The PDK used here is IHP SG13G2 with a modified .lib file: the timing, capacitance and power values were changed, while the .lef, .gds and wire RC files are unchanged. All results below are for the modified .lib, and differ from what the original PDK gives.

File: config.mk
export PLATFORM = ihp-sg13g2
export DESIGN_NAME = if_stage_flat
export DESIGN_NICKNAME = d
export VERILOG_FILES = /design/src/rtl/if_stage_if.sv /design/src/rtl/if_stage.sv /design/src/flat_wrapper.sv
export SDC_FILE = /design/constraint.sdc
export NUM_CORES = 1
export LEC_CHECK = 0
export BUFFER_PORTS_ARGS = -buffer_cell sg13g2_buf_4
export CORE_AREA = 18 18 205 115
export CTS_BUF_LIST = sg13g2_buf_4
export DETAILED_ROUTE_END_ITERATION = 8
export DIE_AREA = 0 0 223 133
export LIB_FILES = /design/modified/sg13g2_stdcell_typ_1p20V_25C.lib
export PLACE_DENSITY = 0.9
export SYNTH_ARGS = -nofsm -noshare
export SYNTH_HDL_FRONTEND = slang
export SYNTH_SLANG_ARGS = --single-unit
File: constraint.sdc
create_clock -name clk -period 3.7 [get_ports clk]
set_input_delay 0.37 -clock clk [delete_from_list [all_inputs] [get_ports clk]]
set_output_delay 0.37 -clock clk [all_outputs]
set_load 0.05 [all_outputs]
File: src/rtl/if_stage_if.sv
// Instruction-memory bus between the fetch stage and instruction memory.
//   addr  : fetch address (driven by the fetch stage, equals its PC)
//   rdata : instruction word, combinational read of addr
interface if_stage_if;
  logic [31:0] addr;
  logic [31:0] rdata;

  modport master (output addr, input rdata);
  modport slave  (input addr, output rdata);
endinterface

File: src/rtl/if_stage.sv
// Instruction-fetch stage: PC register, PC+4 adder, next-PC select and the
// IF/ID pipeline register with stall (hold) and flush (bubble) control.
// Ports:
//   clk, rst_n            clock, asynchronous active-low reset
//   stall, flush          hazard-unit controls
//   branch_taken/target   branch redirect from ID
//   jump/jump_target      jump redirect from ID (wins over branch)
//   imem                  instruction-memory bus (addr out, rdata in)
//   pc                    current PC
//   ifid_instr/pc_plus4/valid   IF/ID register contents
module if_stage #(
  parameter logic [31:0] RESET_PC  = 32'h0000_0000,
  parameter logic [31:0] NOP_INSTR = 32'h0000_0000
) (
  input  logic              clk,
  input  logic              rst_n,
  input  logic              stall,
  input  logic              flush,
  input  logic              branch_taken,
  input  logic [31:0]       branch_target,
  input  logic              jump,
  input  logic [31:0]       jump_target,
  if_stage_if.master        imem,
  output logic [31:0]       pc,
  output logic [31:0]       ifid_instr,
  output logic [31:0]       ifid_pc_plus4,
  output logic              ifid_valid
);

  logic [31:0] pc_plus4;
  logic [31:0] target;
  logic [31:0] pc_next;
  logic        redirect;
  logic        ifid_bubble;

  assign imem.addr = pc;

  always_comb begin
    pc_plus4    = pc + 32'd4;
    redirect    = !stall && (jump || branch_taken);
    // Targets are forced word-aligned; jump has priority over branch.
    target      = jump ? (jump_target & 32'hFFFF_FFFC)
                       : (branch_target & 32'hFFFF_FFFC);
    pc_next     = pc_plus4;
    if (stall)
      pc_next = pc;
    else if (redirect)
      pc_next = target;
    // The word fetched during a redirect is on the wrong path.
    ifid_bubble = flush || redirect;
  end

  always_ff @(posedge clk or negedge rst_n) begin
    if (!rst_n)
      pc <= RESET_PC;
    else
      pc <= pc_next;
  end

  // Stall overrides flush and redirect; the hazard unit re-asserts them later.
  always_ff @(posedge clk or negedge rst_n) begin
    if (!rst_n) begin
      ifid_instr    <= NOP_INSTR;
      ifid_pc_plus4 <= 32'd0;
      ifid_valid    <= 1'b0;
    end else if (!stall) begin
      if (ifid_bubble) begin
        ifid_instr    <= NOP_INSTR;
        ifid_pc_plus4 <= 32'd0;
        ifid_valid    <= 1'b0;
      end else begin
        ifid_instr    <= imem.rdata;
        ifid_pc_plus4 <= pc_plus4;
        ifid_valid    <= 1'b1;
      end
    end
  end

endmodule

File: src/flat_wrapper.sv
// flat-port wrapper written by rule: the top's interface ports become plain ports
module if_stage_flat 
#(
  parameter logic [31:0] RESET_PC  = 32'h0000_0000,
  parameter logic [31:0] NOP_INSTR = 32'h0000_0000
)
  (clk, rst_n, stall, flush, branch_taken, branch_target, jump, jump_target, pc, ifid_instr, ifid_pc_plus4, ifid_valid, imem_addr, imem_rdata);
  if_stage_if imem_i ();
  input  logic clk;
  input  logic rst_n;
  input  logic stall;
  input  logic flush;
  input  logic branch_taken;
  input  logic [31:0] branch_target;
  input  logic jump;
  input  logic [31:0] jump_target;
  output logic [31:0] pc;
  output logic [31:0] ifid_instr;
  output logic [31:0] ifid_pc_plus4;
  output logic ifid_valid;
  output wire logic [$bits(imem_i.addr)-1:0] imem_addr;
  input wire logic [$bits(imem_i.rdata)-1:0] imem_rdata;
  assign imem_addr = imem_i.addr;
  assign imem_i.rdata = imem_rdata;
  if_stage #(.RESET_PC(RESET_PC), .NOP_INSTR(NOP_INSTR)) u_core (.clk(clk), .rst_n(rst_n), .stall(stall), .flush(flush), .branch_taken(branch_taken), .branch_target(branch_target), .jump(jump), .jump_target(jump_target), .imem(imem_i), .pc(pc), .ifid_instr(ifid_instr), .ifid_pc_plus4(ifid_pc_plus4), .ifid_valid(ifid_valid));
endmodule
File: ihp-sg13g2_excerpts/config.mk
# Excerpt of ihp-sg13g2/config.mk
# The design's config.mk overrides what is set with ?=.
export DONT_USE_CELLS += \
sg13g2_lgcp_1 \
sg13g2_sighold \
sg13g2_slgcp_1 \
sg13g2_dfrbp_2
export CORE_MARGIN ?= 17.5
export PLACE_DENSITY ?= 0.65
export MIN_ROUTING_LAYER    ?= Metal2
export MAX_ROUTING_LAYER    ?= Metal5
File: ihp-sg13g2_excerpts/tech.lef
# Excerpt of ihp-sg13g2/lef/sg13g2_tech.lef
LAYER Metal1
  TYPE ROUTING ;
  DIRECTION HORIZONTAL ;
  PITCH 0.42 ;
  WIDTH 0.16 ;
END Metal1
LAYER Metal2
  TYPE ROUTING ;
  DIRECTION VERTICAL ;
  PITCH 0.48 ;
  WIDTH 0.20 ;
END Metal2
LAYER Metal3
  TYPE ROUTING ;
  DIRECTION HORIZONTAL ;
  PITCH 0.42 ;
  WIDTH 0.20 ;
END Metal3
LAYER Metal4
  TYPE ROUTING ;
  DIRECTION VERTICAL ;
  PITCH 0.48 ;
  WIDTH 0.20 ;
END Metal4
LAYER Metal5
  TYPE ROUTING ;
  DIRECTION HORIZONTAL ;
  PITCH 0.42 ;
  WIDTH 0.20 ;
END Metal5
# Excerpt of ihp-sg13g2/lef/sg13g2_stdcell.lef
SITE CoreSite
  CLASS CORE ;
  SIZE 0.48 BY 3.78 ;
END CoreSite
File: ihp-sg13g2_excerpts/setRC.tcl
# Excerpt of ihp-sg13g2/setRC.tcl
# Resistance in kohm and capacitance in pF, per um of wire. Final timing uses extracted values instead.
set_layer_rc -layer Metal2 -resistance 2.53519E-03 -capacitance 1.69121E-04
set_layer_rc -layer Metal3 -resistance 1.54329E-03 -capacitance 1.82832E-04
set_layer_rc -layer Metal4 -resistance 6.31424E-04 -capacitance 1.66454E-04
set_layer_rc -layer Metal5 -resistance 6.84051E-04 -capacitance 8.57431E-05
set_wire_rc -signal -resistance 2.07259E-03 -capacitance 1.73072E-04
set_wire_rc -clock -resistance 2.48603E-03 -capacitance 1.44812E-04
File: ihp-sg13g2_excerpts/modified/cells.lib
/* modified .lib (not the original values) */
/* Excerpt of the modified library that the flow read. It holds, for a selection of cell families,
   the type with the most total area after synthesis (run 1). Some cells of the worst setup path
   after synthesis (run 1) are included. Delay tables are given for some arcs of that path, cut to
   the rows and columns near its slews and loads. Where several tables fit an arc's edges, the
   slowest sets its delay; tables that set no delay on this path are left out. The other tables are
   samples, cut to their first index points. Other cells, attributes and tables are omitted. */
/* /design/modified/sg13g2_stdcell_typ_1p20V_25C.lib (modified) */
library (sg13g2_stdcell_typ_1p20V_25C) {
  delay_model : table_lookup;
  capacitive_load_unit (1,pf);
  leakage_power_unit : "1pW";
  time_unit : "1ns";
  voltage_unit : "1V";
  nom_voltage : 1.2;
  power_lut_template (POWER_7x7ds1) {
    variable_1 : input_transition_time;
    variable_2 : total_output_net_capacitance;
  }
  lu_table_template (TIMING_DELAY_7x7ds1) {
    variable_1 : input_net_transition;
    variable_2 : total_output_net_capacitance;
  }
  power_lut_template (passive_POWER_7x1ds1) {
    variable_1 : input_transition_time;
  }
  cell (sg13g2_a221oi_1) {
    area : 14.5152;
    pin (Y) {
      direction : "output";
      function : "!((A1*A2)+(B1*B2)+C1)";
      timing () {
        related_pin : "C1";
        timing_sense : negative_unate;
        timing_type : combinational;
        when : "(!A1 * !A2 * B1 * !B2)";
        cell_fall (TIMING_DELAY_7x7ds1) {
          index_1 ("0.0186, 0.0966");
          index_2 ("0.001, 0.0234");
          values ( \
            "0.0213912, 0.0651602", \
            "0.0427093, 0.104756" \
          );
        }
      }
    }
    pin (A1) {
      direction : "input";
      capacitance : 0.00397518;
    }
    pin (A2) {
      direction : "input";
      capacitance : 0.00402331;
    }
    pin (B1) {
      direction : "input";
      capacitance : 0.00391887;
    }
    pin (B2) {
      direction : "input";
      capacitance : 0.00404759;
    }
    pin (C1) {
      direction : "input";
      capacitance : 0.00382691;
    }
  }
  cell (sg13g2_a22oi_1) {
    area : 10.8486;
    cell_leakage_power : 336.053;
    pin (Y) {
      direction : "output";
      function : "!((A1*A2)+(B1*B2))";
      internal_power () {
        related_pin : "B2";
        rise_power (POWER_7x7ds1) {
          index_1 ("0.0186, 0.0966");
          index_2 ("0.001, 0.0234");
          values ( \
            "0.00383108, 0.00419284", \
            "0.00343903, 0.00385808" \
          );
        }
      }
    }
    pin (A1) {
      direction : "input";
      capacitance : 0.00415884;
    }
    pin (A2) {
      direction : "input";
      capacitance : 0.00414822;
    }
    pin (B1) {
      direction : "input";
      capacitance : 0.00407075;
    }
    pin (B2) {
      direction : "input";
      capacitance : 0.00404062;
    }
  }
  cell (sg13g2_and3_1) {
    area : 12.7008;
    cell_leakage_power : 390.121;
    pin (X) {
      direction : "output";
      function : "(A*B*C)";
    }
    pin (A) {
      direction : "input";
      capacitance : 0.00251036;
    }
    pin (B) {
      direction : "input";
      capacitance : 0.00248927;
    }
    pin (C) {
      direction : "input";
      capacitance : 0.00249726;
    }
  }
  cell (sg13g2_and4_1) {
    area : 14.5152;
    pin (X) {
      direction : "output";
      function : "(A*B*C*D)";
      timing () {
        related_pin : "C";
        timing_sense : positive_unate;
        timing_type : combinational;
        cell_rise (TIMING_DELAY_7x7ds1) {
          index_1 ("0.3294, 0.6408");
          index_2 ("0.001, 0.0234, 0.039");
          values ( \
            "0.245875, 0.344222, 0.395647", \
            "0.302621, 0.40713, 0.459349" \
          );
        }
      }
    }
    pin (A) {
      direction : "input";
      capacitance : 0.00234607;
    }
    pin (B) {
      direction : "input";
      capacitance : 0.00247083;
    }
    pin (C) {
      direction : "input";
      capacitance : 0.00246628;
    }
    pin (D) {
      direction : "input";
      capacitance : 0.00247416;
    }
  }
  cell (sg13g2_buf_1) {
    area : 7.2576;
    cell_leakage_power : 180.92;
    pin (X) {
      direction : "output";
      function : "A";
      internal_power () {
        related_pin : "A";
        rise_power (POWER_7x7ds1) {
          index_1 ("0.0186, 0.0966");
          index_2 ("0.001, 0.0234");
          values ( \
            "0.00434296, 0.00465456", \
            "0.00413672, 0.00439212" \
          );
        }
      }
    }
    pin (A) {
      direction : "input";
      capacitance : 0.00217285;
    }
  }
  cell (sg13g2_buf_8) {
    area : 23.5872;
    pin (X) {
      direction : "output";
      function : "A";
      timing () {
        related_pin : "A";
        timing_sense : positive_unate;
        timing_type : combinational;
        cell_rise (TIMING_DELAY_7x7ds1) {
          index_1 ("0.0966, 0.174, 0.3294");
          index_2 ("0.001, 0.1872");
          values ( \
            "0.0936785, 0.167695", \
            "0.118276, 0.194256", \
            "0.153844, 0.234287" \
          );
        }
      }
    }
    pin (A) {
      direction : "input";
      capacitance : 0.00822315;
    }
  }
  cell (sg13g2_dfrbpq_1) {
    area : 48.9888;
    cell_leakage_power : 678.986;
    pin (Q) {
      direction : "output";
      function : "IQ";
      timing () {
        related_pin : "CLK";
        timing_sense : non_unate;
        timing_type : rising_edge;
        cell_rise (TIMING_DELAY_7x7ds1) {
          index_1 ("0.0186, 0.0966");
          index_2 ("0.039, 0.0648, 0.108");
          values ( \
            "0.278116, 0.353579, 0.479098", \
            "0.318291, 0.393378, 0.51898" \
          );
        }
      }
    }
    pin (CLK) {
      direction : "input";
      capacitance : 0.00310204;
      internal_power () {
        rise_power (passive_POWER_7x1ds1) {
          index_1 ("0.0186, 0.0966, 0.174");
          values ( \
            "0.00972118, 0.00938124, 0.00940447" \
          );
        }
      }
    }
    pin (D) {
      direction : "input";
      capacitance : 0.00158997;
    }
    pin (RESET_B) {
      direction : "input";
      capacitance : 0.00569706;
    }
    ff (IQ,IQN) {
      clear : "RESET_B'";
      clocked_on : "CLK";
      next_state : "D";
    }
  }
  cell (sg13g2_inv_1) {
    area : 5.4432;
    cell_leakage_power : 144.907;
    pin (Y) {
      direction : "output";
      function : "!(A)";
      timing () {
        related_pin : "A";
        timing_sense : negative_unate;
        timing_type : combinational;
        cell_rise (TIMING_DELAY_7x7ds1) {
          index_1 ("0.0186, 0.0966, 0.174");
          index_2 ("0.001, 0.0234, 0.039");
          values ( \
            "0.020976, 0.0865948, 0.1307", \
            "0.0406301, 0.129927, 0.175789", \
            "0.0504485, 0.164251, 0.215462" \
          );
        }
      }
    }
    pin (A) {
      direction : "input";
      capacitance : 0.00329757;
    }
  }
  cell (sg13g2_nand2_1) {
    area : 7.2576;
    cell_leakage_power : 104.807;
    pin (Y) {
      direction : "output";
      function : "!(A*B)";
    }
    pin (A) {
      direction : "input";
      capacitance : 0.00375171;
    }
    pin (B) {
      direction : "input";
      capacitance : 0.00387156;
    }
  }
  cell (sg13g2_nand4_1) {
    area : 10.8864;
    pin (Y) {
      direction : "output";
      function : "!(A*B*C*D)";
      timing () {
        related_pin : "C";
        timing_sense : negative_unate;
        timing_type : combinational;
        cell_fall (TIMING_DELAY_7x7ds1) {
          index_1 ("0.0186, 0.0966");
          index_2 ("0.0234, 0.039, 0.0648");
          values ( \
            "0.197978, 0.292308, 0.448061", \
            "0.221069, 0.31572, 0.471918" \
          );
        }
      }
    }
    pin (A) {
      direction : "input";
      capacitance : 0.00373234;
    }
    pin (B) {
      direction : "input";
      capacitance : 0.00391344;
    }
    pin (C) {
      direction : "input";
      capacitance : 0.00393779;
    }
    pin (D) {
      direction : "input";
      capacitance : 0.00389914;
    }
  }
  cell (sg13g2_nor2_1) {
    area : 7.2576;
    cell_leakage_power : 164.189;
    pin (Y) {
      direction : "output";
      function : "!(A+B)";
    }
    pin (A) {
      direction : "input";
      capacitance : 0.00352719;
    }
    pin (B) {
      direction : "input";
      capacitance : 0.00338611;
    }
  }
  cell (sg13g2_nor4_2) {
    area : 21.7728;
    pin (Y) {
      direction : "output";
      function : "!(A+B+C+D)";
      timing () {
        related_pin : "C";
        timing_sense : negative_unate;
        timing_type : combinational;
        cell_rise (TIMING_DELAY_7x7ds1) {
          index_1 ("0.174, 0.3294");
          index_2 ("0.001, 0.0468, 0.078");
          values ( \
            "0.129769, 0.412748, 0.596134", \
            "0.152368, 0.46147, 0.646578" \
          );
        }
      }
    }
    pin (A) {
      direction : "input";
      capacitance : 0.0066803;
    }
    pin (B) {
      direction : "input";
      capacitance : 0.00663191;
    }
    pin (C) {
      direction : "input";
      capacitance : 0.00657959;
    }
    pin (D) {
      direction : "input";
      capacitance : 0.00641941;
    }
  }
  cell (sg13g2_o21ai_1) {
    area : 9.072;
    cell_leakage_power : 240.616;
    pin (Y) {
      direction : "output";
      function : "!((A1+A2)*B1)";
      timing () {
        related_pin : "A2";
        timing_sense : negative_unate;
        timing_type : combinational;
        cell_rise (TIMING_DELAY_7x7ds1) {
          index_1 ("0.0186, 0.0966, 0.174");
          index_2 ("0.001, 0.0234");
          values ( \
            "0.0707654, 0.2618", \
            "0.106356, 0.30491", \
            "0.131336, 0.347022" \
          );
        }
      }
    }
    pin (A1) {
      direction : "input";
      capacitance : 0.00482132;
    }
    pin (A2) {
      direction : "input";
      capacitance : 0.00477706;
    }
    pin (B1) {
      direction : "input";
      capacitance : 0.00458977;
    }
  }
  cell (sg13g2_or3_1) {
    area : 12.7008;
    cell_leakage_power : 153.623;
    pin (X) {
      direction : "output";
      function : "(A+B+C)";
      timing () {
        related_pin : "A";
        timing_sense : positive_unate;
        timing_type : combinational;
        cell_rise (TIMING_DELAY_7x7ds1) {
          index_1 ("0.0186, 0.0966, 0.174");
          index_2 ("0.001, 0.0234");
          values ( \
            "0.0490629, 0.10047", \
            "0.0801359, 0.131843", \
            "0.101262, 0.153798" \
          );
        }
      }
    }
    pin (A) {
      direction : "input";
      capacitance : 0.00264611;
    }
    pin (B) {
      direction : "input";
      capacitance : 0.00257818;
    }
    pin (C) {
      direction : "input";
      capacitance : 0.00245114;
    }
  }
  cell (sg13g2_tielo) {
    area : 7.2576;
    cell_leakage_power : 76.3594;
    pin (L_LO) {
      direction : "output";
      function : "0";
    }
  }
  cell (sg13g2_xor2_1) {
    area : 14.5152;
    cell_leakage_power : 293.859;
    pin (X) {
      direction : "output";
      function : "(A^B)";
      timing () {
        related_pin : "A";
        timing_sense : non_unate;
        timing_type : combinational;
        cell_rise (TIMING_DELAY_7x7ds1) {
          index_1 ("0.0186, 0.0966");
          index_2 ("0.001, 0.0234, 0.039");
          values ( \
            "0.0757568, 0.24596, 0.362533", \
            "0.112668, 0.288659, 0.405611" \
          );
        }
      }
    }
    pin (A) {
      direction : "input";
      capacitance : 0.00637725;
    }
    pin (B) {
      direction : "input";
      capacitance : 0.00570053;
    }
  }
}
# results with the modified .lib
# Word level (Yosys, flattened, before mapping)
# Cells that the tools add are included.
[word_totals]
elab_cells = 14
regBits = 97
[classes]
addsub = 1
mux = 5
reduce_logical = 4
[op_table]
columns = ["op", "count"]
rows = [
  ["2-to-1 mux 32 bit", 4],
  ["adder 32 x 3 -> 32 bit (second input constant)", 1],
  ["logical OR 1 bit", 2],
  ["logical AND 1 bit", 1],
  ["zero test 1 bit", 1],
  ["2-to-1 mux 1 bit", 1],
]

# Logic depth before layout (Yosys ltp)
# Gate-level depths: netlist (run 1).
[logic_depth]
depth_word = 4
ltp_mapped = 9
depth_no_buf = 5

# Worst setup path after synthesis (run 1)
# Ideal clock, no wire load.
[synth_timing]
kind = "reg-to-reg"
start = "register u_core.pc[13], in the netlist u_core.imem.addr[13]"
end = "register u_core.pc[21], in the netlist u_core.imem.addr[21]"
path_stages_with_launch = 7
setup_slack_ps = 2104
arrival_time_ps = 1454
required_time_ps = 3559
path_buffers = 1
cell_sequence = "dfrbpq_1 -> buf_8 -> nand4_1 -> nor4_2 -> and4_1 -> a221oi_1 -> o21ai_1"
[synth_between]
elab_chain_len = 2
[synth_rtl]
columns = ["element", "line", "rtl"]
rows = [
  ["start, declared", "if_stage.sv:24", "output logic [31:0] pc,"],
  ["start signal, assigned", "if_stage.sv:57", "pc <= pc_next;"],
  ["adder 32 x 3 -> 32 bit", "if_stage.sv:39", "pc_plus4 = pc + 32'd4;"],
  ["2-to-1 mux 32 bit", "if_stage.sv:47", "else if (redirect)"],
]
# No other way between the ends.
# A chain may end at the register's enable or synchronous reset.

# Final worst setup path (run 1)
[layout_timing]
start = "register u_core.pc[12], in the netlist u_core.imem.addr[12]"
end = "register u_core.ifid_pc_plus4[31]"
[layout_between]
elab_chain_len = 2
[layout_rtl]
columns = ["element", "line", "rtl"]
rows = [
  ["adder 32 x 3 -> 32 bit", "if_stage.sv:39", ""],
  ["2-to-1 mux 32 bit", "if_stage.sv:67", "if (ifid_bubble) begin"],
  ["end signal, assigned", "if_stage.sv:73", "ifid_pc_plus4 <= pc_plus4;"],
  ["end, declared", "if_stage.sv:26", "output logic [31:0] ifid_pc_plus4,"],
]
# No other way between the ends.

# The excerpt's cells in the synthesized netlist (run 1)
[synth_cell_usage]
columns = ["cell", "count", "total_area_um2"]
rows = [
  ["dfrbpq_1", 93, 4556.0],
  ["a22oi_1", 56, 607.5],
  ["buf_1", 72, 522.5],
  ["o21ai_1", 54, 489.9],
  ["nand2_1", 51, 370.1],
  ["buf_8", 13, 306.6],
  ["xor2_1", 20, 290.3],
  ["nor2_1", 39, 283.0],
  ["inv_1", 48, 261.3],
  ["a221oi_1", 17, 246.8],
  ["nand4_1", 14, 152.4],
  ["and3_1", 6, 76.2],
  ["and4_1", 3, 43.5],
  ["nor4_2", 2, 43.5],
  ["or3_1", 2, 25.4],
  ["tielo", 1, 7.3],
  ["types not in the excerpt (17)", 132, 1362.6],
  ["total", 623, 9645.0],
]

# Slew, load and delay along the worst setup path after synthesis (run 1)
# Ideal clock, no wire load.
[synth_path_start]
kind = "reg-to-reg"
launch_clk_at_ns = 0.0000
[synth_arcs]
columns = ["cell", "arc", "edges", "input_transition_ns", "load_cap_pF", "cell_delay_ns"]
rows = [
  ["dfrbpq_1", "CLK -> Q", "rise -> rise", 0.0000, 0.0606, 0.3317],
  ["buf_8", "A -> X", "rise -> rise", 0.2646, 0.0269, 0.1499],
  ["nand4_1", "C -> Y", "rise -> fall", 0.0381, 0.0235, 0.2045],
  ["nor4_2", "C -> Y", "fall -> rise", 0.2195, 0.0372, 0.3660],
  ["and4_1", "C -> X", "rise -> rise", 0.3704, 0.0039, 0.2663],
  ["a221oi_1", "C1 -> Y", "rise -> fall", 0.0538, 0.0045, 0.0392],
  ["o21ai_1", "A2 -> Y", "fall -> rise", 0.0641, 0.0016, 0.0966],
]
[synth_capture]
arrival_time_ns = 1.4541
required_time_ns = 3.5586
setup_slack_ns = 2.1044

# results with the modified .lib
==> summary.md, run 1 <==
| Metric | Value |
|---|---|
| Core ar. | `17600 µm²` |
| Root Buffer | `buf_4` |
| Layout fillers | `789` |
| Synth Flop Type | `dfrbpq_1` |
| Clk buf depth | `2` |
| Pwr dens | `177 nW/µm²` |
| Hold WC Path Type | `input pin to register` |
| YS warnings | `1` |
| Antenna Cells | `0` |
| Layout area overhead | `31.2%` |
| Initial core utilization | `54.7%` |
| Ranking of synthesized cells by area | `dfrbpq_1 47%, a22oi_1 6.3%, buf_1 5.4%, o21ai_1 5.1%, nand2_1 3.8%` |
| Minimum clock period | `1.95 ns` |
| Wirelength per Cell | `32.0 µm` |
| Max IR drop VDD | `2.54 mV` |
| Final wirelength | `26900 µm` |
| Share of cells above drive strength 1 | `28.8%` |
| Hold_buf cts | `0` |
| Routed vias/inst | `6.35` |
| Fmax | `514 MHz` |
| TritonCTS Buffers | `17` |
| Drt first pass iters | `5` |
| I/O Buffers | `220` |
| Crit path max fanout | `8` |
| IO Pins | `231` |
| TritonCTS clock tree | `built` |
| Period utilisation layout | `52.6%` |
| Worst path max stage delay | `0.45 ns` |
| Hpwl dp | `22500 µm` |
| Vias | `5339` |
| Hold Path End | `u_core.ifid_instr[23]$_DFFE_PN0N_` |
| WP data required | `3.87 ns` |
| Clock Skews | `0.00899 ns` |
| Status | `finished, violations left` |
| Crit-path cells | `nand4_1, nor4_1, nand4_1, or4_1, nand3_1` |
| Worst reg-to-reg path cell count | `5` |
| R2R setup slack | `1.75 ns` |
| Final ANT Viol Nets | `0` |
| Nets | `942` |
| Tap cell count | `0` |
| Setup crit end kind | `register` |
| H-tree levels | `4` |
| Metal2 Routed Length | `13700 µm` |
| Drt drc | `0` |
| Fin. max-slew vios | `0` |
| Family with the most delay on the worst path | `simple AND/OR/NAND/NOR gates` |
| Setup violators final | `0` |
| Largest net degree at the start of global routing | `17` |
| Seq/Total Area, Yosys | `47.2%` |
| Vias in the first global route | `5325` |
| Hold Path Stages | `3` |
| Die X | `223 µm` |
| Most used cell, CP | `nand4_1` |
| Row cnt | `25` |
| Critical path's slowest cell | `nor4_1` |
| Seq cells post-synth | `93` |
| GRT Util Overall | `11.9%` |
| Final Non-Filler Cells | `841` |
| Post-CTS setup buffers | `0` |
| Worst reg2reg startpoint | `u_core.imem.addr[12]$_DFFE_PN0N_` |
| RSZ-0062 raised after global routing | `no` |
| DR iter-0 viols | `394` |
| Arrival time at the worst endpoint | `2.11 ns` |
| CTS Sinks | `93` |
| Worst-margin pin slew | `0.506 ns` |
| Failing checks | `fanout limit` |
| Synth area leader | `dfrbpq_1` |
| Syn Inst Count | `623` |
| Area share of the leading cell type in the synthesized netlist | `47.2%` |
| Worst reg2reg endpoint | `u_core.ifid_pc_plus4[31]$_DFFE_PN0N_` |
| Max-fanout violation count | `1` |
| Cell Area, Synth | `9650 µm²` |
| RD Place Congestion | `0.592` |
| Setup TNS Final | `0 ns` |
| Post-synthesis average cell area | `15.5 µm²` |
| DIE HEIGHT | `133 µm` |
| Grt ovf | `0` |
| Metal3 WL post-DR | `11800 µm` |
| First-pass GRT wire length | `40000 µm` |
| CTS resizes | `0` |
| P_leak | `614 nW` |
| Hold_sp | `imem_rdata[23]` |
| Slew HR | `79.8%` |
| Crit path buf inv count | `0` |
| Die Footprint | `29700 µm²` |
| Max-Cap Viols | `0` |
| Clk Latency, worst-skew pair | `0.29 ns` |
| Synth unique cells | `33` |
| Critical Path Start Type | `register` |
| Hold Vio Cnt, Final | `0` |
| Metal4 WL | `1390 µm` |
| Worst setup path class | `register to register` |
| Placed insts | `821` |
| Initial antenna violation count | `0` |
| Clock slew at reported path FFs | `0.05 ns` |
==> how the worst max path moves through the flow <==
stage	startpoint	end	slack (ns)	cells after the start
after global placement	branch_taken	u_core.ifid_pc_plus4[23]$_DFFE_PN0N_	1.83	8
after global routing	u_core.imem.addr[12]$_DFFE_PN0N_	u_core.imem.addr[31]$_DFFE_PN0N_	1.65	5
after floorplan	u_core.imem.addr[13]$_DFFE_PN0N_	u_core.imem.addr[21]$_DFFE_PN0N_	2.10	6
after CTS	u_core.imem.addr[12]$_DFFE_PN0N_	u_core.ifid_pc_plus4[31]$_DFFE_PN0N_	1.81	5
after detailed placement	branch_taken	u_core.ifid_pc_plus4[23]$_DFFE_PN0N_	1.74	8
final	u_core.imem.addr[12]$_DFFE_PN0N_	u_core.ifid_pc_plus4[31]$_DFFE_PN0N_	1.75	5
==> cell usage after synthesis (2+ instances only) <==
cell,count
nand4_1,14
xnor2_1,7
and4_1,3
buf_4,7
buf_8,13
dfrbpq_1,93
nand3b_1,3
nand2_1,51
nand2b_1,6
nor2_1,39
and3_1,6
o21ai_1,54
inv_1,48
a22oi_1,56
a221oi_1,17
nor4_2,2
xor2_1,20
or3_1,2
and2_1,8
nor2b_1,16
buf_1,72
nand3_1,23
nor3_1,2
or2_1,2
a21o_1,11
a21oi_1,25
nor3_2,2
nor4_1,6
buf_2,11
==> final cells by class <==
| class | instances | area, µm² | share of cell area (%) |
|---|---|---|---|
| clock inverter | 3 | 16.3 | 0.129 |
| sequential | 93 | 4560 | 36.0 |
| timing repair buffer | 297 | 3750 | 29.7 |
| tie | 6 | 43.5 | 0.344 |
| multi-input combinational | 377 | 3780 | 29.9 |
| inverter | 48 | 261 | 2.06 |
| clock buffer | 17 | 247 | 1.95 |
==> tightest hold or removal path, cell delays in order <==
cell and delay (ns):
buf_4 0.06, a22oi_1 0.05, inv_1 0.03
==> state kept, by name, summed over array words and instances (netlist names) <==
register	count
u_core.ifid_instr	32
u_core.ifid_valid	1
u_core.ifid_pc_plus4	30
u_core.imem.addr	30
==> cells by family (layout without fill, tap and decap cells) <==
kind of cell	count (synthesis)	in the layout	share of synthesized area [%]
other	1	6	0.0752
AO/OA/AOI/OAI	163	163	17.7
buffers and inverters	152	365	13.5
flip-flops	93	93	47.2
AND/OR/NAND/NOR	187	187	17.3
XOR/XNOR	27	27	4.06
==> stage by stage <==
stage	util, %	hold WS [ns]	setup WS (ns)	power [mW]	instance area [µm²]
after global placement	70.2	0.294	1.83	1.87	12400
after global routing	71.7	0.215	1.65	2.32	12700
after CTS	71.7	0.229	1.81	2.24	12700
after floorplan	-	0.427	2.10	1.70	9680
after detailed placement	70.2	0.294	1.74	1.89	12400
final	71.7	0.253	1.75	2.24	12700
==> per-layer routing <==
metal | part of all wire (%) | up-vias | global-route usage [%]
Metal4 | 5.2 | 0 | 0.328
Metal2 | 51 | 2493 | 29.8
Metal3 | 44 | 246 | 18.7
Metal1 | - | 2600 | -
Metal5 | 0 | - | 0
==> where the power goes <==
group / switching [mW] / total (mW) / internal [mW]
registers: 0.0696 / 1.33 / 1.26
logic: 0.359 / 0.545 / 0.185
clock network: 0.237 / 0.367 / 0.130
==> placed cells by master, fill, tap and decap left out, drive strengths merged, types with 11 or more instances in the layout <==
cell type | netlist | routed
buf | 103 | 314
dfrbpq | 93 | 93
a22oi | 56 | 56
o21ai | 54 | 54
inv | 48 | 51
nand2 | 51 | 51
nor2 | 40 | 40
a21oi | 25 | 25
nand3 | 23 | 23
xor2 | 20 | 20
a221oi | 17 | 17
nor2b | 16 | 16
nand4 | 14 | 14
a21o | 11 | 11
Note: power is estimated with default switching activity, not from simulation.
==> run 2, diff against run 1 <==
--- a/config.mk
+++ b/config.mk
@@ -5,13 +5,14 @@
 export SDC_FILE = /design/constraint.sdc
 export NUM_CORES = 1
 export LEC_CHECK = 0
+export ABC_AREA = 1
 export BUFFER_PORTS_ARGS = -buffer_cell sg13g2_buf_4
-export CORE_AREA = 18 18 205 115
+export CORE_AREA = 18 18 204 115
 export CTS_BUF_LIST = sg13g2_buf_4
 export DETAILED_ROUTE_END_ITERATION = 8
-export DIE_AREA = 0 0 223 133
+export DIE_AREA = 0 0 222 133
 export LIB_FILES = /design/modified/sg13g2_stdcell_typ_1p20V_25C.lib
-export PLACE_DENSITY = 0.9
+export PLACE_DENSITY = 0.83
 export SYNTH_ARGS = -nofsm -noshare
 export SYNTH_HDL_FRONTEND = slang
 export SYNTH_SLANG_ARGS = --single-unit
==> constraint.sdc (replaced) <==
create_clock -name clk -period 1.9 [get_ports clk]
set_input_delay 0.19 -clock clk [delete_from_list [all_inputs] [get_ports clk]]
set_output_delay 0.19 -clock clk [all_outputs]
set_load 0.05 [all_outputs]
# results with the modified .lib
==> summary.md, run 2 <==
| Metric | Value |
|---|---|
| Worst reg2reg startpoint | `u_core.imem.addr[4]$_DFFE_PN0N_ (was u_core.imem.addr[12]$_DFFE_PN0N_)` |
| Metal4 Use GR | `0% (was 0.328%)` |
| Pwr dens | `359 nW/µm² (was 177 nW/µm²)` |
| Share of cells above drive strength 1 | `31.1% (was 28.8%)` |
| Worst reg2reg endpoint | `u_core.ifid_pc_plus4[28]$_DFFE_PN0N_ (was u_core.ifid_pc_plus4[31]$_DFFE_PN0N_)` |
| Failing checks | `fanout limit, setup timing (was fanout limit)` |
| Hold Vio Cnt, Final | `0 (unchanged)` |
| Fin. max-slew vios | `0 (unchanged)` |
| Minimum clock period | `2.09 ns (was 1.95 ns)` |
| YS warnings | `1 (unchanged)` |
| GRT Util Overall | `10.3% (was 11.9%)` |
| Root Buffer | `buf_4 (unchanged)` |
| Final ANT Viol Nets | `0 (unchanged)` |
| I/O Buffers | `220 (unchanged)` |
| RSZ-0062 raised after global routing | `yes (was no)` |
| Die Footprint | `29500 µm² (was 29700 µm²)` |
| Clock slew at reported path FFs | `0.05 ns (about the same)` |
| Metal3 Use GR | `17.5% (was 18.7%)` |
| TritonCTS Buffers | `17 (unchanged)` |
| Critical path's slowest cell | `xor2_1 (was nor4_1)` |
| Clk Latency, worst-skew pair | `0.29 ns (about the same)` |
| WP data required | `2.08 ns (was 3.87 ns)` |
| Clk buf depth | `2 (unchanged)` |
| Setup TNS Final | `-2.18 ns (was 0 ns)` |
| Grt ovf | `0 (unchanged)` |
| Number of flip-flops in the largest register | `32 (unchanged)` |
| Setup crit end kind | `register (unchanged)` |
| Layout area overhead | `44.3% (was 31.2%)` |
| Ranking of synthesized cells by area | `dfrbpq_1 54%, o21ai_1 8.8%, nand2_1 8.1%, buf_1 5.6%, mux2_1 5.4% (was dfrbpq_1 47%, a22oi_1 6.3%, buf_1 5.4%, o21ai_1 5.1%, nand2_1 3.8%)` |
| TritonCTS clock tree | `built (unchanged)` |
| GRT Max-Usage Layer | `Metal2 (unchanged)` |
| Commonest cells in the synthesized netlist | `95 x nand2_1, 93 x dfrbpq_1, 82 x o21ai_1 (was 93 x dfrbpq_1, 72 x buf_1, 56 x a22oi_1)` |
| Max-Cap Viols | `0 (unchanged)` |
| Arrival time at the worst endpoint | `2.27 ns (was 2.11 ns)` |
| Cell Area, Synth | `8470 µm² (was 9650 µm²)` |
| Seq cells post-synth | `93 (unchanged)` |
| Initial core utilization | `48.2% (was 54.7%)` |
| Row cnt | `25 (unchanged)` |
| Hold WC Path Type | `input pin to register (unchanged)` |
| Initial antenna violation count | `0 (unchanged)` |
| Hpwl dp | `19300 µm (was 22500 µm)` |
| Metal2 Resource Use GR | `24.3% (was 29.8%)` |
| Setup WS post-layout | `-0.191 ns (was 1.75 ns)` |
| Most common cell after layout, fill and taps aside | `buf_4 (unchanged)` |
| Seq/Total Area, Yosys | `53.8% (was 47.2%)` |
| Syn Inst Count | `537 (was 623)` |
| Crit path launch | `u_core.imem.addr[4]$_DFFE_PN0N_ (was u_core.imem.addr[12]$_DFFE_PN0N_)` |
| Period utilisation layout | `110% (was 52.6%)` |
| Drt first pass iters | `4 (was 5)` |
| Synth area leader | `dfrbpq_1 (unchanged)` |
| Routed vias/inst | `5.45 (was 6.35)` |
| P_leak | `625 nW (was 614 nW)` |
| Slew HR | `88.6% (was 79.8%)` |
| Tap cell count | `0 (unchanged)` |
| Final Non-Filler Cells | `816 (was 841)` |
| Critical Path Start Type | `register (unchanged)` |
| Worst reg-to-reg path cell count | `16 (was 5)` |
| Antenna Cells | `0 (unchanged)` |
| Clock Skews | `0.00749 ns (was 0.00899 ns)` |
| Crit-path cells | `nand3_1, nor2b_2, nand4_1, nor2b_2, nand4_1, nor2b_2, nand4_1, nor2b_2, nand4_1, buf_4, nor2b_2, nand4_1, nor3_2, xor2_1, nand2_1, nand2_1 (was nand4_1, nor4_1, nand4_1, or4_1, nand3_1)` |
| Hold_buf cts | `0 (unchanged)` |
| Vias | `4446 (was 5339)` |
| Final wirelength | `23100 µm (was 26900 µm)` |
| Worst path max stage delay | `0.25 ns (was 0.45 ns)` |
| Setup violators final | `18 (was 0)` |
| Area share of the leading cell type in the synthesized netlist | `53.8% (was 47.2%)` |
| Vias in the first global route | `4745 (was 5325)` |
| DR iter-0 viols | `239 (was 394)` |
| Core ar. | `17600 µm² (about the same)` |
| Max-fanout violation count | `1 (unchanged)` |
| Placed insts | `769 (was 821)` |
| Wirelength per Cell | `28.3 µm (was 32.0 µm)` |
| Post-synthesis average cell area | `15.8 µm² (was 15.5 µm²)` |
| H-tree levels | `4 (unchanged)` |
| CTS Sinks | `93 (unchanged)` |
| Status | `finished, violations left (unchanged)` |
| Crit path to | `u_core.ifid_pc_plus4[28]$_DFFE_PN0N_ (was u_core.ifid_pc_plus4[31]$_DFFE_PN0N_)` |
| Top reg by flops | `u_core.ifid_instr (unchanged)` |
| Most frequent cells in the layout | `238 x buf_4, 93 x nand2_1, 90 x dfrbpq_1, 85 x buf_1, 83 x inv_1 (was 237 x buf_4, 93 x dfrbpq_1, 77 x buf_1, 56 x a22oi_1, 54 x o21ai_1)` |
| Fmax | `478 MHz (was 514 MHz)` |
| Crit path max fanout | `4 (was 8)` |
| DIE HEIGHT | `133 µm (unchanged)` |
| Layout fillers | `821 (was 789)` |
| Nets | `905 (was 942)` |
| Max IR drop VDD | `8.19 mV (was 2.54 mV)` |
| IO Pins | `231 (unchanged)` |
| Synth unique cells | `23 (was 33)` |
| RD Place Congestion | `0.595 (was 0.592)` |
| Synth Flop Type | `dfrbpq_1 (unchanged)` |
| Most numerous cell in the Yosys netlist | `nand2_1 (was dfrbpq_1)` |
| Largest net degree at the start of global routing | `17 (unchanged)` |
| Worst setup path class | `register to register (unchanged)` |
| Drt drc | `0 (unchanged)` |
| R2R setup slack | `-0.19 ns (was 1.75 ns)` |
| First-pass GRT wire length | `34500 µm (was 40000 µm)` |
| Die X | `222 µm (was 223 µm)` |
| Worst-margin pin slew | `0.287 ns (was 0.506 ns)` |
-- run 2: cell types whose count changed in the layout (fill, tap and decap cells not counted), sizes merged, moves of 10 or more --
cell and delta:
buf +13, a22oi -32, xor2 -12, nor2 -32, nand2 +44, o21ai +28
a221oi -17, inv +32, a21o -10, mux2 +25, a21oi -20
-- run 2: cell families after synthesis --
| logic type | count (synthesis) | synth area share, % |
|---|---|---|
| other | 1 | 0.0857 |
| muxes | 25 | 5.36 |
| and+or+nand+nor | 150 | 14.4 |
| buffers and inverters | 136 | 10.4 |
| xor gates and xnor gates | 20 | 3.43 |
| AOI/OAI and AO/OA | 112 | 12.5 |
| DFF | 93 | 53.8 |
-- run 2: final cells by class --
cell class / instances / area (µm²) / area share (%)
Inverter: 68 / 370 / 3.03
Multi-Input combinational cell: 307 / 3030 / 24.8
Timing Repair Buffer: 310 / 3890 / 31.8
Clock buffer: 17 / 247 / 2.02
Tie cell: 6 / 43.5 / 0.356
Clock inverter: 15 / 81.6 / 0.668
Sequential cell: 93 / 4560 / 37.3
-- run 2: routing by layer --
| metal | wire length [µm] | up-vias | share of wire [%] |
|---|---|---|---|
| Metal5 | 53 | - | 0.23 |
| Metal1 | - | 2321 | - |
| Metal4 | 395 | 2 | 1.7 |
| Metal3 | 10700 | 82 | 46 |
| Metal2 | 11900 | 2041 | 52 |
-- run 2: what timing repair did --
action	4_1_cts	5_1_grt
gates resized for setup	0	7
endpoints found under the setup margin	14	26
pin swaps	1	2
setup buffers	7	9
hold endpoints to repair	0	0
-- run 2: worst min path at each step --
| stage | depth (start not counted) | startpoint | end | slack [ns] |
|---|---|---|---|---|
| detailed placement | 2 | u_core.ifid_pc_plus4[30]$_DFFE_PN0N_ | u_core.ifid_pc_plus4[30]$_DFFE_PN0N_ | 0.29 |
| CTS | 3 | imem_rdata[5] | u_core.ifid_instr[5]$_DFFE_PN0N_ | 0.05 |
| floorplan | 0 | rst_n | u_core.ifid_instr[0]$_DFFE_PN0N_ | 0.29 |
| global placement | 2 | u_core.ifid_pc_plus4[28]$_DFFE_PN0N_ | u_core.ifid_pc_plus4[28]$_DFFE_PN0N_ | 0.29 |
| global route | 3 | imem_rdata[15] | u_core.ifid_instr[15]$_DFFE_PN0N_ | 0.03 |
| finish | 3 | imem_rdata[5] | u_core.ifid_instr[5]$_DFFE_PN0N_ | 0.06 |
-- run 2: report_power, final --
| part | internal, mW | switching [mW] |
|---|---|---|
| registers | 2.46 | 0.0990 |
| clock network | 0.266 | 0.489 |
| logic | 0.376 | 0.701 |
| total | 3.10 | 1.29 |
-- run 2: through the flow --
| step | power, mW | setup WS, ns | cell area [µm²] | hold WS, ns | utilization [%] |
|---|---|---|---|---|---|
| 2_1_floorplan | 3.26 | -0.458 | 8510 | 0.292 | - |
| 3_3_place_gp | 3.65 | -0.0364 | 11700 | 0.285 | 66.9 |
| 3_5_place_dp | 3.67 | -0.103 | 11700 | 0.287 | 66.9 |
| 4_1_cts | 4.41 | -0.114 | 12100 | 0.0456 | 69.1 |
| 5_1_grt | 4.55 | -0.405 | 12200 | 0.0350 | 69.6 |
| 6_report | 4.39 | -0.191 | 12200 | 0.0610 | 69.6 |
-- run 2: worst max-delay path: cells and delay by family, from the launching register on --
kind / cells / cell delay, ns
buffers and inverters: 1 / 0.10
XOR/XNOR: 1 / 0.25
flip-flops: 1 / 0.21
AND/OR/NAND/NOR: 14 / 1.41
==> run 3, diff against run 2 <==
--- a/config.mk
+++ b/config.mk
@@ -13,6 +13,8 @@
 export DIE_AREA = 0 0 222 133
 export LIB_FILES = /design/modified/sg13g2_stdcell_typ_1p20V_25C.lib
 export PLACE_DENSITY = 0.83
+export RECOVER_POWER = 100
 export SYNTH_ARGS = -nofsm -noshare
 export SYNTH_HDL_FRONTEND = slang
 export SYNTH_SLANG_ARGS = --single-unit
+export TNS_END_PERCENT = 50
# results with the modified .lib
==> summary.md, run 3 (synthesis gave the netlist of run 2 again) <==
| Metric | Value |
|---|---|
| Status | `finished, violations left (unchanged)` |
| Failing checks | `fanout limit, setup timing (unchanged)` |
| Setup WS post-layout | `-0.187 ns (was -0.191 ns)` |
| Setup crit end kind | `register (unchanged)` |
| Multi-input logic area | `3050 µm² (was 3030 µm²)` |
| Die Footprint | `29500 µm² (unchanged)` |
| Vias in the first global route | `4751 (was 4745)` |
| Pwr dens | `374 nW/µm² (was 359 nW/µm²)` |
| Tap cell count | `0 (unchanged)` |
| Max IR drop VDD | `6.17 mV (was 8.19 mV)` |
| WP data required | `2.08 ns (about the same)` |
| IO Pins | `231 (unchanged)` |
| Placed insts | `762 (was 769)` |
| Largest net degree at the start of global routing | `17 (unchanged)` |
| Final wirelength | `23100 µm (about the same)` |
| Root Buffer | `buf_4 (unchanged)` |
| Slew HR | `88.6% (about the same)` |
| Clk Latency, worst-skew pair | `0.30 ns (was 0.29 ns)` |
| Row cnt | `25 (unchanged)` |
| Layout fillers | `903 (was 821)` |
| TritonCTS clock tree | `built (unchanged)` |
| Clock slew at reported path FFs | `0.05 ns (about the same)` |
| Period utilisation layout | `110% (about the same)` |
| Hpwl dp | `19100 µm (was 19300 µm)` |
| Arrival time at the worst endpoint | `2.26 ns (was 2.27 ns)` |
| Number of flip-flops in the largest register | `32 (unchanged)` |
| Pre-CTS WS | `-0.133 ns (was -0.103 ns)` |
| P_leak | `637 nW (was 625 nW)` |
| Top reg by flops | `u_core.ifid_instr (unchanged)` |
| Reg area | `4560 µm² (unchanged)` |
| Final Power | `4.31 mW (was 4.39 mW)` |
| GRT Util Overall | `10.3% (about the same)` |
| Fin. max-slew vios | `0 (unchanged)` |
| Minimum clock period | `2.09 ns (about the same)` |
| Most common cell after layout, fill and taps aside | `buf_1 (was buf_4)` |
| Vias | `4478 (was 4446)` |
| Hold Vio Cnt, Final | `0 (unchanged)` |
| First-pass GRT wire length | `34600 µm (was 34500 µm)` |
| Crit-path cells | `nand3_1, nor2b_2, nand4_1, nor2b_2, nand4_1, nor2b_2, nand4_1, nor2b_2, nand4_1, nor2b_2, nand4_1, nor3_2, buf_1, nand2_2, nand2b_1, nand3_1, nand2_1 (was nand3_1, nor2b_2, nand4_1, nor2b_2, nand4_1, nor2b_2, nand4_1, nor2b_2, nand4_1, buf_4, nor2b_2, nand4_1, nor3_2, xor2_1, nand2_1, nand2_1)` |
| Die X | `222 µm (unchanged)` |
| Hold Path Stages | `3 (unchanged)` |
| Share of cells above drive strength 1 | `20.1% (was 31.1%)` |
| Core ar. | `17600 µm² (unchanged)` |
| Worst-margin pin slew | `0.287 ns (about the same)` |
| Clock Skews | `0.00785 ns (was 0.00749 ns)` |
| Drt first pass iters | `4 (unchanged)` |
| Max-fanout violation count | `1 (unchanged)` |
| Final Non-Filler Cells | `819 (was 816)` |
| Layout area overhead | `36.3% (was 44.3%)` |
| Worst setup path class | `register to register (unchanged)` |
| Grt ovf | `0 (unchanged)` |
| Nets | `908 (was 905)` |
| Hold WC Path Type | `input pin to register (unchanged)` |
| DIE HEIGHT | `133 µm (unchanged)` |
| Critical Path Start Type | `register (unchanged)` |
| Hold_buf cts | `0 (unchanged)` |
| Worst path max stage delay | `0.21 ns (was 0.25 ns)` |
| Final ANT Viol Nets | `0 (unchanged)` |
| Setup violators final | `15 (was 18)` |
| Wirelength per Cell | `28.2 µm (was 28.3 µm)` |
| Fmax | `479 MHz (was 478 MHz)` |
| Routed vias/inst | `5.47 (was 5.45)` |
| Crit path max fanout | `4 (unchanged)` |
| Critical path's slowest cell | `dfrbpq_2 (was xor2_1)` |
| Most frequent cells in the layout | `182 x buf_1, 142 x buf_4, 91 x nand2_1, 90 x dfrbpq_1 (was 238 x buf_4, 93 x nand2_1, 90 x dfrbpq_1, 85 x buf_1, 83 x inv_1)` |
| Clk buf depth | `2 (unchanged)` |
| RD Place Congestion | `0.594 (was 0.595)` |
| Final core utilization | `65.7% (was 69.6%)` |
| CTS Sinks | `93 (unchanged)` |
| Drt drc | `0 (unchanged)` |
| DR iter-0 viols | `287 (was 239)` |
| TritonCTS Buffers | `17 (unchanged)` |
| Antenna Cells | `0 (unchanged)` |
| Max-Cap Viols | `0 (unchanged)` |
| RSZ-0062 raised after global routing | `yes (unchanged)` |
| Worst reg-to-reg path cell count | `17 (was 16)` |
| Initial core utilization | `48.2% (unchanged)` |
| Initial antenna violation count | `0 (unchanged)` |
| I/O Buffers | `220 (unchanged)` |
| H-tree levels | `4 (unchanged)` |
-- run 3: what timing repair did --
action,CTS,global route
pin swaps,4,8
gates cloned,0,0
setup buffers,35,9
gates resized for setup,2,11
setup endpoints to repair,14,36
-- run 3: final cells by class --
type,count,share of cell area (%)
sequential,93,39.5
timing repair buffer,313,27.6
multi-input combinational,307,26.4
inverter,68,3.22
clock buffer,17,2.14
clock inverter,15,0.707
tie,6,0.377
-- run 3: worst paths after layout --
kind | startpoint | end | slack (ns)
hold / removal | imem_rdata[6] | u_core.ifid_instr[6]$_DFFE_PN0N_ | 0.06
setup / recovery | u_core.imem.addr[4]$_DFFE_PN0N_ | u_core.imem.addr[30]$_DFFE_PN0N_ | -0.19
hold reg to reg | u_core.ifid_pc_plus4[30]$_DFFE_PN0N_ | u_core.ifid_pc_plus4[30]$_DFFE_PN0N_ | 0.30
setup reg to reg | u_core.imem.addr[4]$_DFFE_PN0N_ | u_core.imem.addr[30]$_DFFE_PN0N_ | -0.19
max in group asynchronous | rst_n | u_core.imem.addr[18]$_DFFE_PN0N_ | 1.09
min in group asynchronous | rst_n | u_core.imem.addr[4]$_DFFE_PN0N_ | 0.22
-- run 3: critical path, delay by kind of cell (launching register included) --
| kind | cells | cell delay, ns |
|---|---|---|
| flip-flops | 1 | 0.21 |
| buffers and inverters | 1 | 0.13 |
| AND/OR/NAND/NOR | 16 | 1.64 |
-- run 3: through the flow --
step	hold WS (ns)	setup TNS (ns)	cell area [µm²]
final	0.0607	-1.81	11500
after global routing	0.0276	-6.78	11500
after CTS	0.0474	-1.13	12300
after detailed placement	0.287	-1.25	11700
after global placement	0.285	-0.308	11700
after floorplan	0.292	-5.46	8510
-- run 3: metal layers --
metal   part of all wire (%)  track usage (%)  routed length [µm]
Metal3                    47             17.3               10900
Metal5                     0                0                   0
Metal2                    51             24.6               11700
Metal4                   2.2           0.0451                 512
-- run 3: report_power, final --
part	internal [mW]	switching, mW
clock	0.266	0.477
combinational	0.311	0.699
sequential	2.46	0.0962
